$ cat src/rtl/seq_chunk_adder_pkg.sv
// Shared definitions for the chunked multi-cycle adder/subtractor.
package seq_chunk_adder_pkg;

  typedef enum logic [1:0] {
    IDLE = 2'd0,
    RUN  = 2'd1,
    DONE = 2'd2
  } state_t;

  // Number of chunk passes needed to cover the full operand width.
  function automatic int calc_nchunk(input int width, input int chunk);
    return width / chunk;
  endfunction

  // Legal geometry: chunk fits the width and divides it exactly.
  function automatic bit width_ok(input int width, input int chunk);
    return (chunk >= 1) && (chunk <= width) && ((width % chunk) == 0);
  endfunction

endpackage

$ cat src/rtl/seq_chunk_adder_cla_chunk.sv
// CHUNK-bit combinational carry-lookahead adder. Exposes the carry into the
// MSB so the caller can derive signed overflow on the final chunk.
module cla_chunk #(
  parameter int CHUNK = 4
) (
  input  logic [CHUNK-1:0] a,
  input  logic [CHUNK-1:0] b,
  input  logic             cin,
  output logic [CHUNK-1:0] sum,
  output logic             cout,
  output logic             c_msb_in
);

  logic [CHUNK-1:0] gen;
  logic [CHUNK-1:0] prop;
  logic [CHUNK:0]   carry;

  assign gen  = a & b;
  assign prop = a ^ b;

  // Carry chain from generate/propagate terms.
  always_comb begin
    carry    = '0;
    carry[0] = cin;
    for (int i = 0; i < CHUNK; i++) begin
      carry[i+1] = gen[i] | (prop[i] & carry[i]);
    end
  end

  assign sum      = prop ^ carry[CHUNK-1:0];
  assign cout     = carry[CHUNK];
  assign c_msb_in = carry[CHUNK-1];

endmodule

$ cat src/rtl/seq_chunk_adder.sv
// Multi-cycle adder/subtractor: one CLA chunk is reused across NCHUNK clocks,
// with the inter-chunk carry held in a register.
module seq_chunk_adder
  import seq_chunk_adder_pkg::*;
#(
  parameter int WIDTH = 16,
  parameter int CHUNK = 4
) (
  input  logic             clk,
  input  logic             rst,
  input  logic             in_valid,
  output logic             in_ready,
  input  logic [WIDTH-1:0] a,
  input  logic [WIDTH-1:0] b,
  input  logic             cin,
  input  logic             sub,
  output logic             out_valid,
  input  logic             out_ready,
  output logic [WIDTH-1:0] sum,
  output logic             cout,
  output logic             ovf
);

  localparam int NCHUNK = calc_nchunk(WIDTH, CHUNK);
  localparam int IDXW   = (NCHUNK > 1) ? $clog2(NCHUNK) : 1;

  if (!width_ok(WIDTH, CHUNK)) begin : g_bad_geometry
    $error("seq_chunk_adder: WIDTH must be a multiple of CHUNK and CHUNK in 1..WIDTH");
  end

  state_t           state;
  state_t           state_nxt;
  logic [WIDTH-1:0] a_reg;
  logic [WIDTH-1:0] b_reg;
  logic [WIDTH-1:0] sum_reg;
  logic             carry;
  logic             cout_reg;
  logic             ovf_reg;
  logic [IDXW-1:0]  idx;
  logic             last;
  logic [CHUNK-1:0] ch_a;
  logic [CHUNK-1:0] ch_b;
  logic [CHUNK-1:0] ch_sum;
  logic             ch_cout;
  logic             ch_msb_in;

  assign last = (idx == IDXW'(NCHUNK - 1));

  // Select the current chunk of each operand for the shared adder.
  always_comb begin
    ch_a = a_reg[int'(idx)*CHUNK +: CHUNK];
    ch_b = b_reg[int'(idx)*CHUNK +: CHUNK];
  end

  cla_chunk #(.CHUNK(CHUNK)) u_chunk (
    .a        (ch_a),
    .b        (ch_b),
    .cin      (carry),
    .sum      (ch_sum),
    .cout     (ch_cout),
    .c_msb_in (ch_msb_in)
  );

  // State register.
  always_ff @(posedge clk) begin
    if (rst) state <= IDLE;
    else     state <= state_nxt;
  end

  // Next-state and handshake outputs.
  always_comb begin
    state_nxt = state;
    in_ready  = 1'b0;
    out_valid = 1'b0;
    case (state)
      IDLE: begin
        in_ready = 1'b1;
        if (in_valid) state_nxt = RUN;
      end
      RUN: begin
        if (last) state_nxt = DONE;
      end
      DONE: begin
        out_valid = 1'b1;
        if (out_ready) state_nxt = IDLE;
      end
      default: state_nxt = IDLE;
    endcase
  end

  // Operand capture and per-chunk accumulation; subtraction is a + ~b + ~cin.
  always_ff @(posedge clk) begin
    if (rst) begin
      a_reg    <= '0;
      b_reg    <= '0;
      sum_reg  <= '0;
      carry    <= 1'b0;
      cout_reg <= 1'b0;
      ovf_reg  <= 1'b0;
      idx      <= '0;
    end else begin
      case (state)
        IDLE: begin
          if (in_valid) begin
            a_reg   <= a;
            b_reg   <= sub ? ~b : b;
            carry   <= sub ? ~cin : cin;
            sum_reg <= '0;
            idx     <= '0;
          end
        end
        RUN: begin
          sum_reg[int'(idx)*CHUNK +: CHUNK] <= ch_sum;
          carry <= ch_cout;
          if (last) begin
            cout_reg <= ch_cout;
            ovf_reg  <= ch_msb_in ^ ch_cout;
          end else begin
            idx <= idx + 1'b1;
          end
        end
        default: ;
      endcase
    end
  end

  assign sum  = sum_reg;
  assign cout = cout_reg;
  assign ovf  = ovf_reg;

endmodule

$ cat config.mk
export PLATFORM = ihp-sg13g2
export DESIGN_NAME = seq_chunk_adder
export DESIGN_NICKNAME = d
export VERILOG_FILES = /design/src/rtl/seq_chunk_adder_pkg.sv /design/src/rtl/seq_chunk_adder_cla_chunk.sv /design/src/rtl/seq_chunk_adder.sv
export SDC_FILE = /design/constraint.sdc
export NUM_CORES = 1
export LEC_CHECK = 0
export BUFFER_PORTS_ARGS = -buffer_cell sg13g2_buf_2
export CAP_MARGIN = 30
export CORE_MARGIN = 20
export CORE_UTILIZATION = 60
export DETAILED_ROUTE_END_ITERATION = 10
export GPL_TIMING_DRIVEN = 0
export HOLD_SLACK_MARGIN = 0.15
export PLACE_DENSITY = 0.87
export SLEW_MARGIN = 20
export SYNTH_ARGS = -nofsm -noshare
export SYNTH_HDL_FRONTEND = slang
export SYNTH_SLANG_ARGS = --single-unit
$ cat constraint.sdc
create_clock -name clk -period 3.95 [get_ports clk]
set_clock_uncertainty 0.2 [all_clocks]
set_input_delay 0.395 -clock clk [delete_from_list [all_inputs] [get_ports clk]]
set_output_delay 0.395 -clock clk [all_outputs]
set_load 0.01 [all_outputs]
==> impl_metrics.yaml, run 1 <==
power_and_ir_drop:
  clkPwrFrac: 0.175
  p_int_mw: 0.962
  powerDensity_nw_per_um2: 163
  switchingPower_mw: 0.233
  power_leakage_nw: 114
  power_frac_comb: 0.160
  pwr-share-seq: 0.665
  switching_share: 0.195
  peakVddDrop_uv: 1530
routing:
  drc_errors: 0
  routed_wl_microns: 14600
  drt_iter0_drc: 323
  wl_per_cell_microns: 28.8
  vias: 3184
  first_pass_iters: 4
  viasPerCell: 6.29
  ant_nets: 0
final_layout:
  area_growth_pct: 40.6
  drive_above_1_share: 0.130
  final_common_cell: "dlygate4sd3_1"
  fin_area_sq_um: 7350
  diodes: 0
  final_cell_mix: "60 x dlygate4sd3_1, 56 x buf_2, 55 x dfrbpq_1, 55 x tiehi, 53 x nand2_1"
  utilization: 0.908
  final_nets: 545
floorplanning:
  die_w_microns: 133
  start_util: 0.646
  dieArea_sq_um: 17800
  die_h_microns: 133
  fp-row-count: 23
  num_io_pins: 58
  core-area_sq_um: 8100
  num_tap_cells: 0
sta:
  max_freq_mhz: 460
  finalMaxSlewViolations: 0
  finalCriticalPeriod_ns: 2.17
  setup_viol: 0
  fin_crit_sh: 0.550
  relSlewSlack: 0.825
  drv_fanout: 0
  worst_slew_pin_slew_ns: 0.438
  hold_viol: 0
  grt_setup_unrepaired: "false"
  fin_setup_tns_ns: 0
setup_path:
  r2r_end: "a_reg[4]"
  r2r-start: "state[0]"
  startpoint_type: "register"
  path_buf_inv: 8
  crit_slowest_cell: "dlygate4sd3_1"
  crit_chain: "buf_1, buf_1, inv_1, nand2_1, buf_1, buf_1, buf_1, buf_1, nand2_1, a21oi_1, dlygate4sd3_1"
  reg2regPathDepth: 11
  cpLargestDelayFamily: "buffers and inverters"
  reg2reg_slack_ns: 1.78
  path_class: "reg2reg"
  path_common_cell: "buf_1"
  slowest_delay_ns: 0.40
  critPathRequiredTime_ns: 3.86
  worstPathMaxFanout: 8
  cp.arrival_ns: 2.09
  critPathCaptureType: "register"
yosys:
  yosys.area.top_type: "dfrbpq_1"
  synth.avg_cell_area_sq_um: 16.8
  synth_cells: 311
  ys_warn_count: 1
  synthesis.area_sq_um: 5230
  ys_ff_latch: 55
  ys_seq_area_frac: 0.515
  ys_types: 25
  synth.top_cells.by_area: "dfrbpq_1 52%, nand2_1 7.4%, nor2_1 6.8%"
  synth_ff_type: "dfrbpq_1"
  synth_top_area_frac: 0.515
clock_tree:
  htreeDepth: 3
  cts_hold_repair.buffers: 59
  numCtsBuffers: 9
  cts_tree: "built"
  clk_pin_slew_ns: 0.05
  ctsLongestPathBuffers: 2
  postCtsResizedCells: 0
  clock_latency_ns: 0.24
  cts_sinks: 55
  postCtsSetupBuffers: 0
  cts_root_buffer: "buf_4"
placement:
  post-dp-hpwl_microns: 8420
  io_buffer_count: 55
  placed_area_sq_um: 6240
  place_congestion: 0.502
worst_hold_path:
  hp-start: "b_reg[15]"
  whs_endpoint: "b_reg[15]"
  hold_class: "reg2reg"
  whs_path_depth: 2
global_routing:
  grt_pass1_vias: 3121
  grt_max_degree: 9
  track_usage: 0.114
  grt_pass1_wl_microns: 22300
  overflow: 0
  antenna_found_initial: 0
outcome:
  status: "completed"
flow_run:
  cap_viol_max_count: 0
-- synthesized netlist by cell type (all sizes together), types with 3 or more instances --
cell type / number
dfrbpq: 55
or2: 3
nand2: 53
nor2: 49
xnor2: 6
inv: 3
buf: 21
mux4: 8
and3: 3
o21ai: 17
nor3: 18
xor2: 18
a21oi: 30
nand3: 9
nand2b: 3
a22oi: 6
-- layout make-up --
type | instances | area, sq um
tie | 55 | 399
inverter | 3 | 16.3
clock inverter | 1 | 5.44
clock buffer | 9 | 131
fill | 216 | 742
timing repair buffer | 131 | 1590
multi-input combinational | 231 | 2320
buffer | 21 | 192
sequential | 55 | 2690
-- kinds of logic (layout without fill, tap and decap cells) --
logic type | count (synthesis) | after routing | synth area share
and+or+nand+nor | 142 | 142 | 0.214
xor gates and xnor gates | 24 | 24 | 0.0666
AOI/OAI and AO/OA | 56 | 56 | 0.102
other | 1 | 55 | 0.00139
buffers and inverters | 24 | 165 | 0.0399
muxes | 9 | 9 | 0.0617
DFF | 55 | 55 | 0.515
-- how the worst max path moves through the flow --
stage / from / endpoint / slack (ns) / cells past startpoint
6_report: state[0] / a_reg[4] / 1.78 / 11
5_1_grt: state[0] / a_reg[4] / 1.66 / 11
4_1_cts: state[0] / a_reg[4] / 1.89 / 11
3_5_place_dp: in_valid / a_reg[3] / 2.13 / 7
3_3_place_gp: idx[0] / sum[7] / 2.25 / 7
2_1_floorplan: idx[0] / sum[11] / 2.41 / 7
-- metrics by stage --
stage | std cells | worst slack [ns] | hold slack [ns] | power (mW)
after CTS | 505 | 1.89 | 0.151 | 1.17
final | 506 | 1.78 | 0.145 | 1.20
after global placement | 420 | 2.25 | 0.0799 | 0.931
after global routing | 506 | 1.66 | 0.159 | 1.22
after detailed placement | 436 | 2.13 | 0.0860 | 0.941
after floorplan | 365 | 2.41 | 0.0772 | 0.894
-- metal layers --
metal,GRT usage,wire [microns],vias up
Metal1,-,-,1441
Metal2,0.309,7290,1527
Metal3,0.158,5860,210
Metal4,0.00936,1370,6
Metal5,0,36,-
-- power by group through the flow --
stage / Sequential [mW] / Clock (mW) / Combinational, mW
final: 0.795 / 0.209 / 0.191
after global routing: 0.795 / 0.227 / 0.202
after CTS: 0.792 / 0.204 / 0.173
after detailed placement: 0.805 / 0 / 0.136
after global placement: 0.804 / 0 / 0.127
after floorplan: 0.803 / 0 / 0.0911
-- worst min-delay path: stages (launching register included) --
cell	delay [ns]
dfrbpq_1	0.20
nor2_1	0.07
nor3_1	0.05
Power figures use the tool's default switching activity.
==> inputs of run 2 (changes only) <==
Settings changed: CORE_UTILIZATION 60 to 56, PLACE_DENSITY 0.87 to 0.82.
Clock period 3.95 ns to 2.3 ns, I/O delays scaled along.
==> run 2 against run 1 <==
Routed wire length increased by 1.7%. Clock power grew 73%. Via count grew 0.16%. Critical path depth is the same. Largest cell class unchanged. Critical path type is now in2reg. Cell area increased by 4.9%.
==> impl_metrics.yaml, run 2 (synthesized netlist as in run 1, its figures left out) <==
setup_path:
  critPathRequiredTime_ns: 2.22
  startpoint_type: "primary input"
  path_class: "in2reg"
  path_common_cell: "buf_1"
  reg2regPathDepth: 8
  r2r-start: "idx[0]"
  crit_slowest_cell: "dlygate4sd3_1"
  slowest_delay_ns: 0.39
  worstPathMaxFanout: 8
  cp.arrival_ns: 2.14
  crit_chain: "dlygate4sd3_1, buf_2, nor2b_1, nand2_1, buf_1, buf_1, buf_1, buf_1, nand2_1, a21oi_1, dlygate4sd3_1"
  critPathCaptureType: "register"
  r2r_end: "carry"
  reg2reg_slack_ns: 0.13
placement:
  post-dp-hpwl_microns: 8380
  io_buffer_count: 55
  place_congestion: 0.505
  post-place-ws_ns: 0.535
global_routing:
  grt_use_metal3: 0.142
  grt_pass1_wl_microns: 22500
  grt_max_degree: 9
  grt_pass1_vias: 3110
  grt_util_metal2: 0.313
  track_usage: 0.112
  overflow: 0
  grt_util_metal4: 0.0156
  antenna_found_initial: 0
  busiest_layer: "Metal2"
clock_tree:
  clock_latency_ns: 0.24
  ctsLongestPathBuffers: 2
  cts_tree: "built"
  postCtsSetupBuffers: 0
  htreeDepth: 3
  cts_root_buffer: "buf_4"
  cts_sinks: 55
  clk_pin_slew_ns: 0.05
  numCtsBuffers: 9
floorplanning:
  core-area_sq_um: 8750
  num_tap_cells: 0
  fp-row-count: 24
  dieArea_sq_um: 18700
  die_w_microns: 137
  num_io_pins: 58
  die_h_microns: 137
  start_util: 0.598
power_and_ir_drop:
  clkPwrFrac: 0.175
  p_int_mw: 1.67
  pwr-share-seq: 0.660
  peakVddDrop_uv: 1820
  power_frac_comb: 0.166
  switching_share: 0.194
  switchingPower_mw: 0.402
  powerDensity_nw_per_um2: 269
  power_leakage_nw: 133
routing:
  viasPerCell: 6.04
  wl_per_cell_microns: 28.0
  drt_iter0_drc: 281
  metal2Wirelength_microns: 7960
  first_pass_iters: 4
  drc_errors: 0
  ant_nets: 0
  routed_wl_microns: 14800
  vias: 3189
  wl_metal4_microns: 1380
  dr_wl_metal3_microns: 5460
final_layout:
  final_common_cell: "dlygate4sd3_1"
  diodes: 0
  drive_above_1_share: 0.127
  multi_input_area_sq_um: 2320
  final_cell_mix: "82 x dlygate4sd3_1, 56 x buf_2, 55 x dfrbpq_1, 55 x tiehi, 53 x nand2_1"
  fill_cells: 276
  final_nets: 567
  seq_area_sq_um: 2690
  area_growth_pct: 47.5
flow_run:
  cap_viol_max_count: 0
sta:
  grt_setup_unrepaired: "false"
  hold_viol: 0
  finalCriticalPeriod_ns: 2.22
  setup_viol: 0
  fin_crit_sh: 0.965
  worst_slew_pin_slew_ns: 0.353
  fin_setup_tns_ns: 0
  relSlewSlack: 0.859
  drv_fanout: 0
  setup_ws_ns: 0.0798
  finalMaxSlewViolations: 0
  max_freq_mhz: 450
outcome:
  status: "completed"
worst_hold_path:
  hold_class: "reg2reg"
  whs_path_depth: 2
  hp-start: "b_reg[2]"
  whs_endpoint: "b_reg[2]"
[run 2: power by group through the flow]
| stage | logic [mW] | registers (mW) | clock network [mW] |
|---|---|---|---|
| finish | 0.343 | 1.37 | 0.362 |
| global route | 0.367 | 1.37 | 0.393 |
| CTS | 0.318 | 1.36 | 0.354 |
| detailed placement | 0.234 | 1.38 | 0 |
| global placement | 0.220 | 1.38 | 0 |
| floorplan | 0.156 | 1.38 | 0 |
[run 2: final cells by class]
type / instances / area share
clock inverters: 1 / 0.000705
plain buffers: 21 / 0.0249
multi-input cells: 231 / 0.301
tie cells: 55 / 0.0517
repair buffers: 153 / 0.253
inverters: 3 / 0.00212
clock buffers: 9 / 0.0169
flip-flops and latches: 55 / 0.349
[run 2: how the worst max path moves through the flow]
stage / from / to / slack (ns)
global placement: idx[0] / sum[7] / 0.59
floorplan: idx[0] / sum[11] / 0.76
CTS: in_valid / a_reg[8] / 0.17
global route: in_valid / a_reg[10] / 0.005
detailed placement: idx[0] / sum[7] / 0.54
finish: in_valid / a_reg[8] / 0.08
[run 2: per-stage QoR]
stage	area, sq um	util	cells	hold slack [ns]	total power [mW]
5_1_grt	7720	0.882	528	0.171	2.13
6_report	7720	0.882	528	0.150	2.07
3_5_place_dp	6240	0.713	436	0.0809	1.62
3_3_place_gp	6120	0.699	420	0.0780	1.60
4_1_cts	7710	0.881	528	0.152	2.04
2_1_floorplan	5620	-	365	0.0772	1.54
[run 2: repair_timing]
action | in CTS | in global routing
setup endpoints to repair | 0 | 2
endpoints found under the hold margin | 55 | 0
hold buffers | 82 | 0
gates resized for setup | 0 | 1
[run 2: metal layers]
metal   part of all wire  up-vias
Metal5                 0        -
Metal4             0.093        0
Metal3              0.37      196
Metal1                 -     1475
Metal2              0.54     1518
[run 2: critical path: cells and delay by family]
kind                   cells  cell delay, ns
AND/OR/NAND/NOR            3            0.25
buffers and inverters      7            1.58
AO/OA/AOI/OAI              1            0.09
==> inputs of run 3 (changes only) <==
Settings changed: RECOVER_POWER set to 50.
==> run 3 against run 2 <==
Critical path depth unchanged. Non-clock buffer count unchanged. Register-to-register slack about the same. Sequential power about the same. Worst hold slack better by 0.0018 ns. Sequential cell count unchanged. Largest cell class unchanged. Largest power group unchanged. Highest routed layer unchanged.
==> impl_metrics.yaml, run 3 (synthesized netlist as in run 1, its figures left out) <==
outcome:
  status: "completed"
placement:
  post-dp-hpwl_microns: 8380
  numPlacedInstances: 436
  place_congestion: 0.505
  placed_area_sq_um: 6240
  io_buffer_count: 55
  post-place-ws_ns: 0.535
power_and_ir_drop:
  powerDensity_nw_per_um2: 270
  switchingPower_mw: 0.403
  clkPwrFrac: 0.175
  p_int_mw: 1.67
  switching_share: 0.194
  power_leakage_nw: 131
  p_total_mw: 2.07
  peakVddDrop_uv: 1820
  power_frac_comb: 0.165
  pwr-share-seq: 0.660
final_layout:
  diodes: 0
  final_cell_mix: "82 x dlygate4sd3_1, 55 x buf_1, 55 x dfrbpq_1, 55 x tiehi, 53 x nand2_1"
  final_nets: 567
  area_growth_pct: 46.8
  final_common_cell: "dlygate4sd3_1"
  fin_cells: 528
  fin_area_sq_um: 7680
  drive_above_1_share: 0.0890
  utilization: 0.877
setup_path:
  startpoint_type: "primary input"
  slowest_delay_ns: 0.39
  crit_chain: "dlygate4sd3_1, buf_2, nor2b_1, nand2_1, buf_1, buf_1, buf_1, buf_1, nand2_1, a21oi_1, dlygate4sd3_1"
  critPathCaptureType: "register"
  cp.arrival_ns: 2.14
  path_common_cell: "buf_1"
  startpoint: "in_valid"
  critPathRequiredTime_ns: 2.22
  worstPathMaxFanout: 8
  r2r-start: "idx[0]"
  crit_slowest_cell: "dlygate4sd3_1"
  reg2regPathDepth: 8
  path_class: "in2reg"
floorplanning:
  die_w_microns: 137
  start_util: 0.598
  num_io_pins: 58
  core-area_sq_um: 8750
  die_h_microns: 137
  fp-row-count: 24
  dieArea_sq_um: 18700
  num_tap_cells: 0
routing:
  routed_wl_microns: 14800
  viasPerCell: 6.08
  first_pass_iters: 4
  metal2Wirelength_microns: 7980
  wl_per_cell_microns: 28.0
  drc_errors: 0
  dr_wl_metal3_microns: 5460
  drt_iter0_drc: 294
  ant_nets: 0
  vias: 3211
  wl_metal4_microns: 1320
clock_tree:
  clk_pin_slew_ns: 0.05
  ctsLongestPathBuffers: 2
  numCtsBuffers: 9
  htreeDepth: 3
  clock_latency_ns: 0.24
  cts_root_buffer: "buf_4"
  cts_tree: "built"
  cts_sinks: 55
global_routing:
  track_usage: 0.112
  grt_pass1_vias: 3110
  grt_max_degree: 9
  grt_pass1_wl_microns: 22500
  antenna_found_initial: 0
  overflow: 0
sta:
  grt_setup_unrepaired: "false"
  hold_viol: 0
  fin_setup_tns_ns: 0
  fin_crit_sh: 0.966
  whs_ns: 0.152
  drv_fanout: 0
  setup_viol: 0
  finalCriticalPeriod_ns: 2.22
  max_freq_mhz: 450
  setup_ws_ns: 0.0791
  finalMaxSlewViolations: 0
  worst_slew_pin_slew_ns: 0.347
  relSlewSlack: 0.862
worst_hold_path:
  hold_class: "reg2reg"
  hp-start: "b_reg[2]"
  whs_path_depth: 2
flow_run:
  cap_viol_max_count: 0
run 3: changes by cell type in the layout (fill, tap and decap cells not counted):
cell / change
buf_2: -20
buf_1: +20
run 3: layout make-up:
type                       instances  area, sq um
timing repair buffer             153         1920
fill                             291         1070
inverter                           3         16.3
clock inverter                     1         5.44
tie                               55          399
multi-input combinational        231         2320
clock buffer                       9          131
buffer                            21          192
sequential                        55         2690
run 3: worst max-delay path, delay by kind of cell:
kind            cells  cell delay, ns
buf+inv             7            1.58
simple gates        3            0.25
compound gates      1            0.09
run 3: layer usage:
metal / vias up / share of wire / global-route usage
Metal4: 0 / 0.089 / 0.0156
Metal1: 1474 / - / -
Metal5: - / 0 / 0
Metal2: 1546 / 0.54 / 0.313
Metal3: 191 / 0.37 / 0.142
run 3: worst paths after layout:
kind	end	slack, ns
setup reg to reg	carry	0.14
hold / removal	b_reg[2]	0.15
hold reg to reg	b_reg[2]	0.15
setup / recovery	a_reg[10]	0.08
run 3: what timing repair did:
item,in CTS,in global routing
gates resized for setup,0,1
hold buffers,82,0
setup endpoints to repair,0,2
setup buffers,0,0
hold endpoints to repair,55,0
run 3: power groups by stage:
stage	combinational [mW]	sequential, mW	clock (mW)
floorplan	0.156	1.38	0
global placement	0.220	1.38	0
detailed placement	0.234	1.38	0
CTS	0.318	1.36	0.354
global route	0.365	1.37	0.393
finish	0.342	1.37	0.362
